--- config.mk ---
export PLATFORM = ihp-sg13g2
export DESIGN_NAME = onewire_read_byte
export DESIGN_NICKNAME = d
export VERILOG_FILES = /design/src/rtl/onewire_read_byte.sv
export SDC_FILE = /design/constraint.sdc
export NUM_CORES = 1
export LEC_CHECK = 0
export BUFFER_PORTS_ARGS = -buffer_cell sg13g2_buf_2
export CAP_MARGIN = 20
export CELL_PAD_IN_SITES_DETAIL_PLACEMENT = 0
export CELL_PAD_IN_SITES_GLOBAL_PLACEMENT = 2
export CORE_MARGIN = 20
export CORE_UTILIZATION = 34
export DETAILED_ROUTE_END_ITERATION = 7
export PLACE_DENSITY_LB_ADDON = 0.1
export SLEW_MARGIN = 5
export SYNTH_ARGS = -nofsm -noshare
export SYNTH_HDL_FRONTEND = slang
export SYNTH_SLANG_ARGS = --single-unit
--- constraint.sdc ---
create_clock -name clk -period 1.07 [get_ports clk]
set_clock_uncertainty 0.15 [all_clocks]
set_input_delay 0.214 -clock clk [delete_from_list [all_inputs] [get_ports clk]]
set_output_delay 0.214 -clock clk [all_outputs]
set_load 0.005 [all_outputs]
--- src/rtl/onewire_read_byte.sv ---
// onewire_read_byte
// Reads one byte from a 1-Wire bus as eight master-initiated read slots,
// LSB first. Each slot drives the bus low for T_LOW_US, releases it, samples
// the synchronized bus level T_SAMPLE_US later, then waits out the remainder
// of the T_SLOT_US slot.
//
// Optional feature: define ONEWIRE_READ_CRC8_EN to accumulate a Dallas CRC-8
// (polynomial x^8+x^5+x^4+1, reflected constant 8'h8C) over every sampled bit.
// Without it crc_out is tied to zero and crc_clr is unused.
//
// Ports:
//   clk        system clock (CLK_FREQ Hz)
//   rst        asynchronous, active-high reset
//   start      request a byte read; only honoured while idle
//   dq_in      raw 1-Wire bus level (asynchronous)
//   crc_clr    clears the CRC accumulator (wins over a same-cycle bit update)
//   dq_out_en  1 = pull the bus low, 0 = release
//   busy       byte read in progress
//   done       one-cycle pulse when the byte is complete
//   data_out   received byte; holds until the next byte shifts in
//   crc_out    running CRC-8 (8'h00 when the CRC feature is not built)
module onewire_read_byte #(
    parameter int CLK_FREQ    = 100_000_000,
    parameter int T_LOW_US    = 6,
    parameter int T_SAMPLE_US = 9,
    parameter int T_SLOT_US   = 70
) (
    input  logic       clk,
    input  logic       rst,
    input  logic       start,
    input  logic       dq_in,
    input  logic       crc_clr,
    output logic       dq_out_en,
    output logic       busy,
    output logic       done,
    output logic [7:0] data_out,
    output logic [7:0] crc_out
);

    localparam int CYC        = CLK_FREQ / 1_000_000;
    localparam int LOW_CYC    = T_LOW_US * CYC;
    localparam int SAMPLE_CYC = T_SAMPLE_US * CYC;
    localparam int REC_CYC    = (T_SLOT_US - T_LOW_US - T_SAMPLE_US) * CYC;
    localparam int MAX_A      = (LOW_CYC > SAMPLE_CYC) ? LOW_CYC : SAMPLE_CYC;
    localparam int MAX_CYC    = (MAX_A > REC_CYC) ? MAX_A : REC_CYC;
    localparam int CNT_W      = (MAX_CYC > 1) ? $clog2(MAX_CYC) : 1;

    localparam logic [CNT_W-1:0] LOW_LAST    = CNT_W'(LOW_CYC - 1);
    localparam logic [CNT_W-1:0] SAMPLE_LAST = CNT_W'(SAMPLE_CYC - 1);
    localparam logic [CNT_W-1:0] REC_LAST    = CNT_W'(REC_CYC - 1);

    typedef enum logic [1:0] {
        IDLE,
        LOW,
        WAIT_SAMPLE,
        RECOVER
    } state_t;

    state_t           state, next_state;
    logic [CNT_W-1:0] cnt, next_cnt;
    logic [2:0]       bit_cnt, next_bit_cnt;
    logic             next_done;
    logic             sample_bit;
    logic             dq_sync1, dq_sync2;

    // Two-flop synchronizer; resets to the idle (pulled-up) bus level.
    always_ff @(posedge clk or posedge rst) begin
        if (rst) begin
            dq_sync1 <= 1'b1;
            dq_sync2 <= 1'b1;
        end else begin
            dq_sync1 <= dq_in;
            dq_sync2 <= dq_sync1;
        end
    end

    // State, counters and the done pulse.
    always_ff @(posedge clk or posedge rst) begin
        if (rst) begin
            state   <= IDLE;
            cnt     <= '0;
            bit_cnt <= '0;
            done    <= 1'b0;
        end else begin
            state   <= next_state;
            cnt     <= next_cnt;
            bit_cnt <= next_bit_cnt;
            done    <= next_done;
        end
    end

    // One shared cycle counter times every phase; it restarts at each phase
    // boundary so each phase compares against its own last-cycle value.
    always_comb begin
        next_state   = state;
        next_cnt     = cnt + 1'b1;
        next_bit_cnt = bit_cnt;
        next_done    = 1'b0;
        sample_bit   = 1'b0;
        case (state)
            IDLE: begin
                next_cnt = '0;
                if (start) begin
                    next_state   = LOW;
                    next_bit_cnt = '0;
                end
            end
            LOW: begin
                if (cnt == LOW_LAST) begin
                    next_state = WAIT_SAMPLE;
                    next_cnt   = '0;
                end
            end
            WAIT_SAMPLE: begin
                if (cnt == SAMPLE_LAST) begin
                    sample_bit = 1'b1;
                    next_state = RECOVER;
                    next_cnt   = '0;
                end
            end
            RECOVER: begin
                if (cnt == REC_LAST) begin
                    next_cnt = '0;
                    if (bit_cnt == 3'd7) begin
                        next_state = IDLE;
                        next_done  = 1'b1;
                    end else begin
                        next_bit_cnt = bit_cnt + 3'd1;
                        next_state   = LOW;
                    end
                end
            end
            default: next_state = IDLE;
        endcase
    end

    // Decoded from state so an asynchronous reset releases the bus at once.
    assign dq_out_en = (state == LOW);
    assign busy      = (state != IDLE);

    // Bits arrive LSB first: shift right, new bit enters at the top.
    always_ff @(posedge clk or posedge rst) begin
        if (rst) begin
            data_out <= 8'h00;
        end else if (sample_bit) begin
            data_out <= {dq_sync2, data_out[7:1]};
        end
    end

`ifdef ONEWIRE_READ_CRC8_EN
    logic [7:0] crc;

    function automatic logic [7:0] crc8_step(input logic [7:0] c, input logic b);
        logic       fb;
        logic [7:0] n;
        fb = c[0] ^ b;
        n  = c >> 1;
        if (fb) begin
            n = n ^ 8'h8C;
        end
        return n;
    endfunction

    always_ff @(posedge clk or posedge rst) begin
        if (rst) begin
            crc <= 8'h00;
        end else if (crc_clr) begin
            crc <= 8'h00;
        end else if (sample_bit) begin
            crc <= crc8_step(crc, dq_sync2);
        end
    end

    assign crc_out = crc;
`else
    logic unused_crc_clr;
    assign unused_crc_clr = crc_clr;
    assign crc_out        = 8'h00;
`endif

endmodule

# Yosys cells after proc, flatten, opt, wreduce, memory -nomap -nowiden
# Cells that the tools add are included.
# W data, S select, Z words.
# classes
n_addsub	2
muxes	19
n_reduce_logical	5
n_eq_ne	12
# ops
cell	count
$pmux W13 S4	1
$mux W13	3
$eq A13 B10 Y1 const B	2
$add A13 B1 Y13 const B	1
$eq A13 B13 Y1 const B	1
$mux W3	3
$mux W2	4
$ne A2 B2 Y1 const B	4
$pmux W2 S4	1
$reduce_and A4 Y1	2
$mux W1	6
$pmux W3 S2	1
$eq A2 B2 Y1 const B	2
$reduce_bool A2 Y1	2
$add A3 B1 Y3 const B	1
$eq A3 B3 Y1 const B	1
$eq A2 B1 Y1 const B	1
$logic_not A2 Y1	1
$ne A2 B1 Y1 const B	1
# totals
wordCells	45
reg_bits	29
out_inout_bits	19

# Longest topological paths before layout
# Gate-level depths: netlist of the first run.
# depth
depth_word	4
ltp_mapped	5
depth_no_buf	5

# Worst setup path after synthesis of the first run
# OpenSTA, ideal clock, no wires.
# synth_timing
kind	reg2reg
startpoint	reg cnt[2]
endpoint	reg cnt[3]
setup_ns	0.130
setup_slack_ns	-0.103
stages_incl_launch_ff	5
t_arrival_ns	0.892
n_path_buf	0
synth_period_minus_slack_ns	1.173
path_cell_list	dfrbpq_1 > nand4_1 > or3_1 > o21ai_1 > a21oi_1
# synth_via
elab_chain_cells	3
# synth_lines
item	line	rtl
from (decl)	60	logic [CNT_W-1:0] cnt, next_cnt;
from (signal assigned)	86	cnt <= next_cnt;
$add A13 B1 Y13, or another cell as far along	96	next_cnt = cnt + 1'b1;
$mux W13 (on tied branches)	122, 109, 115	
$pmux W13 S4 (*)	100	case (state)
named net next_cnt[3]	60	
# Mark *: on every way through the listed nets, which the timed path passes. The rest lies on a longest branch.
# A chain may end at the register's enable or synchronous reset.

# Worst setup path in the final report of the first run
# layout_timing
startpoint	reg cnt[8]
endpoint	reg data_out[0]
# layout_via
elab_chain_cells	3
# layout_lines
item	line	rtl
$eq A13 B10 Y1	115	if (cnt == SAMPLE_LAST) begin
$mux W1	115	
$mux W1	100	
to (signal assigned)	146	data_out <= {dq_sync2, data_out[7:1]};
to (decl)	36	output logic [7:0] data_out,
# No other way between the ends.

==> results.txt, run 1 <==
----------------------------------------------------
[Die]
  Die ar. ... 16920 sq um
  Number of tap cells added at floorplan ... 0
  Starting utilization of the core area ... 35.36%
  Die X ... 130.1 um
  Floorplan row count ... 23
  IO Count ... 24
  Core area ... 7804 sq um
  Chip height ... 130.1 um

[CTS]
  Clk Tree Root Cell ... sg13g2_buf_4
  Clock input transition at the sequential cells of the worst setup and hold paths ... 0.04 ns
  Number of clock sinks ... 29
  Longest Clk Path Bufs ... 2
  TritonCTS Buffers ... 9
  Number of levels the H-tree was split into ... 3
  Insertion delay of the later-clocked pin in the worst-skew pair ... 0.23 ns
  CTS tree ... done

[Routing]
  Remaining antenna violation count ... 0
  DRC violation total after the first TritonRoute iteration ... 49
  Post-Route WL ... 5.755 mm
  Routed vias ... 1427
  Detailed-route DRC error count ... 0
  Number of iterations in the first detailed-routing pass ... 4
  Routed length per instance ... 22.13 um
  Vias per cell ... 5.488

[Critical path]
  WP buf/inv ... 1
  Critical Path Max Stage Delay ... 0.19 ns
  Kind of cell with the highest combined delay on the critical path ... simple AND/OR/NAND/NOR gates
  Worst Path Arrival ... 1.13 ns
  Kind of start point of the critical path ... flop
  Critical-path maximum fanout ... 8
  Crit path capture type ... flop
  Crit path required time ... 1.02 ns
  Cell-by-cell listing of the critical path ... nor2b_2 -> and4_1 -> nand4_1 -> buf_4 -> mux2_1
  Setup Crit Path Kind ... flop to flop
  Slowest cell on crit path ... sg13g2_dfrbpq_2

[Worst hold path]
  Worst Hold Class ... flop to flop

[Logic synthesis]
  Count of synthesis-stage warnings from yosys ... 1
  Avg Inst Size Synth ... 17.14 sq um
  Number of cells produced by synthesis ... 161
  Post-synthesis cell area ... 2760 sq um
  Sequential share of the synthesized area ... 51.48%
  Number of register bits inferred by synthesis ... 29
  Netlist cell types ... 27

[Final layout]
  Highest-count cells in the layout ignoring fill and taps ... sg13g2_buf_1, sg13g2_buf_2, sg13g2_dfrbpq_1
  Number of filler cells placed in the layout ... 480
  Multi-input gate area ... 1319 sq um
  Antenna cell count ... 0
  Area occupied by registers ... 1441 sq um
  Final #Nets ... 261
  Fraction of final layout cells with drive strength greater than 1 ... 34.23%
  Layout Cell Area excl Fill ... 3857 sq um
  Layout area overhead ... 39.78%
  Final cell count without fillers ... 260
  Most common cell after layout, fill and taps aside ... sg13g2_buf_1

[GRT]
  Overall Global Routing Usage ... 4.965%
  Leftover overflow at the end of global routing ... 0
  Global-route wire length before repair ... 9.194 mm
  Number of global-route vias before repair ... 1511
  Antenna violations before repair ... 0
  Pin count of the biggest net entering global routing ... 9

[STA]
  Worst Slack Setup Final ... -0.1070 ns
  Final critical-path share of the clock period ... 110.0%
  Max-slew headroom at the worst pin ... 93.32%
  Final max-slew violation count ... 0
  Pins over their fanout limit ... 0
  Setup Viol. Count Final ... 27
  Clock period minus final worst setup slack ... 1.177 ns
  Unrepaired setup endpoints after global routing ... yes
  Fmax ... 849.6 MHz
  Worst-Margin Slew ... 0.1676 ns
  Final hold slack ... 0.04522 ns
  Count of final hold-check violations ... 0

[Outcome]
  Failing checks ... setup timing
  Run status ... finished with violations

[Place]
  Detailed placer's ending HPWL ... 4.144 mm
  Cell count after placement ... 222
  Weighted congestion at the end of routability-driven global placement ... 0.4988
  Total placed instance area ... 3268 sq um
  Number of port buffers ... 14

[Power and ir drop]
  Worst IR Drop VDD ... 0.01579 V
  Lkg Pwr ... 265.1 nW
  Power per unit of standard cell area ... 730.0 nW/um^2

[Flow run]
  Reported max-cap violation count ... 0

----------------------------------------------------
-- power breakdown --
group,switching (W),internal (W)
combinational,0.000236,0.000231
sequential,0.0000684,0.00165
clock,0.000280,0.000347
-- kinds of logic after synthesis --
family                 after synthesis  synth area share (%)
AO/OA/AOI/OAI                       19                 6.772
XOR/XNOR                            11                 5.786
buffers and inverters               20                 4.865
flip-flops                          29                 51.48
multiplexers                         9                 5.917
other                                1                0.2630
AND/OR/NAND/NOR                     72                 24.92
-- final cells by class --
cell class / instances / share of cell area (%)
multi-input cells: 111 / 34.20
tie cells: 8 / 1.505
clock inverters: 3 / 0.4233
flip-flops and latches: 29 / 37.35
clock buffers: 12 / 3.951
repair buffers: 87 / 20.65
inverters: 10 / 1.929
-- cells in the mapped netlist (all sizes together) --
| cell type | instances | share of area [%] |
|---|---|---|
| or2 | 2 | 0.72 |
| nor3 | 9 | 3.0 |
| a221oi | 2 | 1.1 |
| nand2b | 3 | 0.99 |
| xnor2 | 10 | 5.3 |
| nand2 | 10 | 2.6 |
| inv | 10 | 2.0 |
| a21o | 1 | 0.46 |
| and2 | 2 | 0.66 |
| or4 | 2 | 1.1 |
| nand3 | 6 | 2.0 |
| a21oi | 8 | 2.6 |
| nor4 | 4 | 2.4 |
| nor2 | 14 | 3.7 |
| mux2 | 9 | 5.9 |
| dfrbpq | 29 | 51 |
| tielo | 1 | 0.26 |
| o21ai | 8 | 2.6 |
| or3 | 2 | 0.92 |
| buf | 10 | 2.9 |
| and4 | 3 | 1.6 |
| xor2 | 1 | 0.53 |
| nor2b | 8 | 2.6 |
| nand4 | 7 | 2.8 |
-- worst register-to-register path, stage by stage (launching register included) --
cell and delay [ns]:
sg13g2_dfrbpq_2 0.19, sg13g2_nor2b_2 0.11, sg13g2_and4_1 0.19, sg13g2_nand4_1 0.13, sg13g2_buf_4 0.14, sg13g2_mux2_1 0.14
-- timing repair --
item,CTS,global route
pin swaps,16,14
resized for setup,26,24
endpoints found under the setup margin,27,27
setup buffers,16,8
hold buffers,1,0
hold endpoints to repair,1,0
-- worst paths after layout --
path	to	slack, ns	cells after the start	from
max	data_out[0]$_DFFE_PP0P_	-0.11	5	cnt[8]$_DFF_PP0_
min	dq_sync2$_DFF_PP1_	0.05	0	dq_sync1$_DFF_PP1_
max reg2reg	data_out[0]$_DFFE_PP0P_	-0.11	5	cnt[8]$_DFF_PP0_
min reg2reg	dq_sync2$_DFF_PP1_	0.05	0	dq_sync1$_DFF_PP1_
max in group asynchronous	data_out[6]$_DFFE_PP0P_	0.45	3	rst
min in group asynchronous	cnt[0]$_DFF_PP0_	0.11	2	rst
-- state kept, by name, summed over array words and instances, names as in the netlist --
signal	flops
bit_cnt	3
state	2
dq_sync1	1
data_out	8
dq_sync2	1
cnt	13
done	1
-- metrics by stage --
stage	setup slack, ns	power [W]	setup TNS, ns	util [%]
floorplan	-0.07134	0.001948	-0.9216	-
global placement	-0.1453	0.002114	-2.469	41.87
detailed placement	-0.1512	0.002118	-2.574	41.87
CTS	-0.1001	0.002792	-1.832	47.18
global route	-0.1581	0.002959	-3.384	49.43
finish	-0.1070	0.002816	-1.712	49.43
-- per-layer routing --
metal	routed length, um	global-route usage [%]
Metal5	0	0
Metal2	3176	12.35
Metal4	66	0
Metal3	2512	8.062
(Power assumes the default switching activity.)
==> run 2, diff against run 1 <==
--- a/config.mk
+++ b/config.mk
@@ -5,13 +5,13 @@
 export SDC_FILE = /design/constraint.sdc
 export NUM_CORES = 1
 export LEC_CHECK = 0
-export BUFFER_PORTS_ARGS = -buffer_cell sg13g2_buf_2
 export CAP_MARGIN = 20
 export CELL_PAD_IN_SITES_DETAIL_PLACEMENT = 0
 export CELL_PAD_IN_SITES_GLOBAL_PLACEMENT = 2
 export CORE_MARGIN = 20
-export CORE_UTILIZATION = 34
+export CORE_UTILIZATION = 37
 export DETAILED_ROUTE_END_ITERATION = 7
+export DONT_BUFFER_PORTS = 1
 export PLACE_DENSITY_LB_ADDON = 0.1
 export SLEW_MARGIN = 5
 export SYNTH_ARGS = -nofsm -noshare
==> results.txt, run 2 (synthesis gave the netlist of run 1 again) <==
----------------------------------------------------
[Routing]
  DRC violation total after the first TritonRoute iteration ... 59 (was 49)
  Vias per cell ... 5.494 (was 5.488)
  Routed length per instance ... 21.94 um (was 22.13 um)
  Metal2 wire length ... 3.050 mm (was 3.176 mm)
  Highest layer used for signal routing ... Metal4 (unchanged)
  Detailed-route DRC error count ... 0 (unchanged)
  Remaining antenna violation count ... 0 (unchanged)
  Detail Route Metal3 WL ... 2.385 mm (was 2.512 mm)
  Metal4 wire len ... 160 um (was 66 um)
  Routed vias ... 1401 (was 1427)
  Post-Route WL ... 5.595 mm (was 5.755 mm)
  Number of iterations in the first detailed-routing pass ... 4 (unchanged)

[Critical path]
  CP startpoint ... cnt[6]$_DFF_PP0_ (was cnt[8]$_DFF_PP0_)
  Setup Crit Path Kind ... flop to flop (unchanged)
  Kind of start point of the critical path ... flop (unchanged)
  Crit path required time ... 1.00 ns (was 1.02 ns)
  Setup slack, reg-to-reg ... -0.13 ns (was -0.11 ns)
  Critical-path maximum fanout ... 4 (was 8)
  Worst Path Arrival ... 1.13 ns (about the same)
  Crit path capture type ... flop (unchanged)
  R2r startpoint ... cnt[6]$_DFF_PP0_ (was cnt[8]$_DFF_PP0_)

[GRT]
  Overall Global Routing Usage ... 5.169% (was 4.965%)
  Global-route wire length before repair ... 8.856 mm (was 9.194 mm)
  Number of global-route vias before repair ... 1437 (was 1511)
  Pin count of the biggest net entering global routing ... 9 (unchanged)
  Antenna violations before repair ... 0 (unchanged)
  Leftover overflow at the end of global routing ... 0 (unchanged)

[CTS]
  Number of levels the H-tree was split into ... 3 (unchanged)
  Clock input transition at the sequential cells of the worst setup and hold paths ... 0.05 ns (was 0.04 ns)
  Clk Tree Root Cell ... sg13g2_buf_4 (unchanged)
  Longest Clk Path Bufs ... 2 (unchanged)
  TritonCTS Buffers ... 9 (unchanged)
  CTS tree ... done (unchanged)
  Insertion delay of the later-clocked pin in the worst-skew pair ... 0.23 ns (about the same)
  Number of clock sinks ... 29 (unchanged)

[Die]
  Core area ... 7145 sq um (was 7804 sq um)
  Number of tap cells added at floorplan ... 0 (unchanged)
  Starting utilization of the core area ... 38.62% (was 35.36%)
  Floorplan row count ... 22 (was 23)
  Die X ... 126.4 um (was 130.1 um)
  IO Count ... 24 (unchanged)
  Die ar. ... 15970 sq um (was 16920 sq um)
  Chip height ... 126.4 um (was 130.1 um)

[Final layout]
  Flip-flop count of the largest register, all copies and words added ... 13 (unchanged)
  Antenna cell count ... 0 (unchanged)
  Final #Nets ... 256 (was 261)
  Most common cell after layout, fill and taps aside ... sg13g2_buf_1 (unchanged)
  Fraction of final layout cells with drive strength greater than 1 ... 28.24% (was 34.23%)
  Number of filler cells placed in the layout ... 409 (was 480)
  Multi-input gate area ... 1297 sq um (was 1319 sq um)
  Final cell count without fillers ... 255 (was 260)
  Register with the highest flop count ... cnt (unchanged)
  Registers with the highest flip-flop counts ... cnt (13), data_out (8), bit_cnt (3) (unchanged)
  Layout area overhead ... 35.83% (was 39.78%)
  Highest-count cells in the layout ignoring fill and taps ... sg13g2_buf_1, sg13g2_dfrbpq_1, sg13g2_buf_2 (was sg13g2_buf_1, sg13g2_buf_2, sg13g2_dfrbpq_1)
  Layout Cell Area excl Fill ... 3749 sq um (was 3857 sq um)
  Area occupied by registers ... 1444 sq um (was 1441 sq um)

[STA]
  Worst-Margin Slew ... 0.1887 ns (was 0.1676 ns)
  Final critical-path share of the clock period ... 111.9% (was 110.0%)
  Final max-slew violation count ... 0 (unchanged)
  Count of final hold-check violations ... 0 (unchanged)
  Pins over their fanout limit ... 0 (unchanged)
  Setup Viol. Count Final ... 26 (was 27)
  Unrepaired setup endpoints after global routing ... yes (unchanged)
  Fmax ... 834.8 MHz (was 849.6 MHz)
  Worst Slack Setup Final ... -0.1278 ns (was -0.1070 ns)
  Max-slew headroom at the worst pin ... 92.47% (was 93.32%)
  Clock period minus final worst setup slack ... 1.198 ns (was 1.177 ns)

[Outcome]
  Failing checks ... setup timing (unchanged)
  Run status ... finished with violations (unchanged)

[Place]
  Cell count after placement ... 213 (was 222)
  Weighted congestion at the end of routability-driven global placement ... 0.5105 (was 0.4988)
  Detailed placer's ending HPWL ... 4.040 mm (was 4.144 mm)
  Worst slack at placement ... -0.1494 ns (was -0.1512 ns)
  Total placed instance area ... 3177 sq um (was 3268 sq um)
  Number of port buffers ... 0 (was 14)

[Power and ir drop]
  Worst IR Drop VDD ... 0.01516 V (was 0.01579 V)
  Power per unit of standard cell area ... 777.6 nW/um^2 (was 730.0 nW/um^2)
  Lkg Pwr ... 231.2 nW (was 265.1 nW)

[Flow run]
  Reported max-cap violation count ... 0 (unchanged)

[Worst hold path]
  Worst Hold Class ... primary input to asynchronous set/reset pin (was flop to flop)

----------------------------------------------------
-- run 2: worst paths after layout --
path,endpoint,cells after the start
worst max register to register,state[1]$_DFFE_PP0P_,6
worst min-delay path,cnt[1]$_DFF_PP0_,1
min in group clk,dq_sync2$_DFF_PP1_,0
max in group asynchronous,cnt[0]$_DFF_PP0_,2
worst min register to register,dq_sync2$_DFF_PP1_,0
worst max-delay path,state[1]$_DFFE_PP0P_,6
-- run 2: repair_timing --
action,in CTS,in global routing
setup buffers,17,10
hold buffers,2,0
setup endpoints to repair,27,27
gates resized for setup,32,15
endpoints found under the hold margin,2,0
pin swaps,23,19
cloned,0,0
-- run 2: metrics by stage --
step / total power (W) / util, % / TNS, ns / hold slack, ns
floorplan: 0.001948 / - / -0.9216 / 0.03358
global placement: 0.002131 / 44.46 / -2.513 / 0.03456
detailed placement: 0.002142 / 44.46 / -2.695 / 0.03422
CTS: 0.002878 / 50.56 / -1.624 / 0.02543
global route: 0.003059 / 52.46 / -3.590 / 0.02000
finish: 0.002915 / 52.46 / -1.832 / 0.02793
-- run 2: cell type report --
type | instances | share of cell area [%]
Multi-Input combinational cell | 111 | 34.61
Tie cell | 8 | 1.549
Clock buffer | 12 | 4.066
Timing Repair Buffer | 82 | 19.02
Inverter | 10 | 1.791
Sequential cell | 29 | 38.53
Clock inverter | 3 | 0.4356
-- run 2: where the power goes --
group	switching, W	total (W)	internal (W)
combinational	0.000257	0.000550	0.000293
sequential	0.0000798	0.00174	0.00166
clock	0.000280	0.000627	0.000347
total	0.000617	0.00291	0.00230
-- run 2: worst max-delay path: stages (launching register included) --
cell	delay [ns]
sg13g2_dfrbpq_2	0.20
sg13g2_nand4_1	0.13
sg13g2_buf_2	0.12
sg13g2_or3_1	0.14
sg13g2_buf_2	0.08
sg13g2_or2_2	0.12
sg13g2_o21ai_1	0.10
-- run 2: metal layers --
layer | global-route usage, % | vias to the layer above
Metal1 | - | 753
Metal2 | 13.34 | 616
Metal3 | 8.015 | 32
Metal4 | 0 | 0
Metal5 | 0 | -
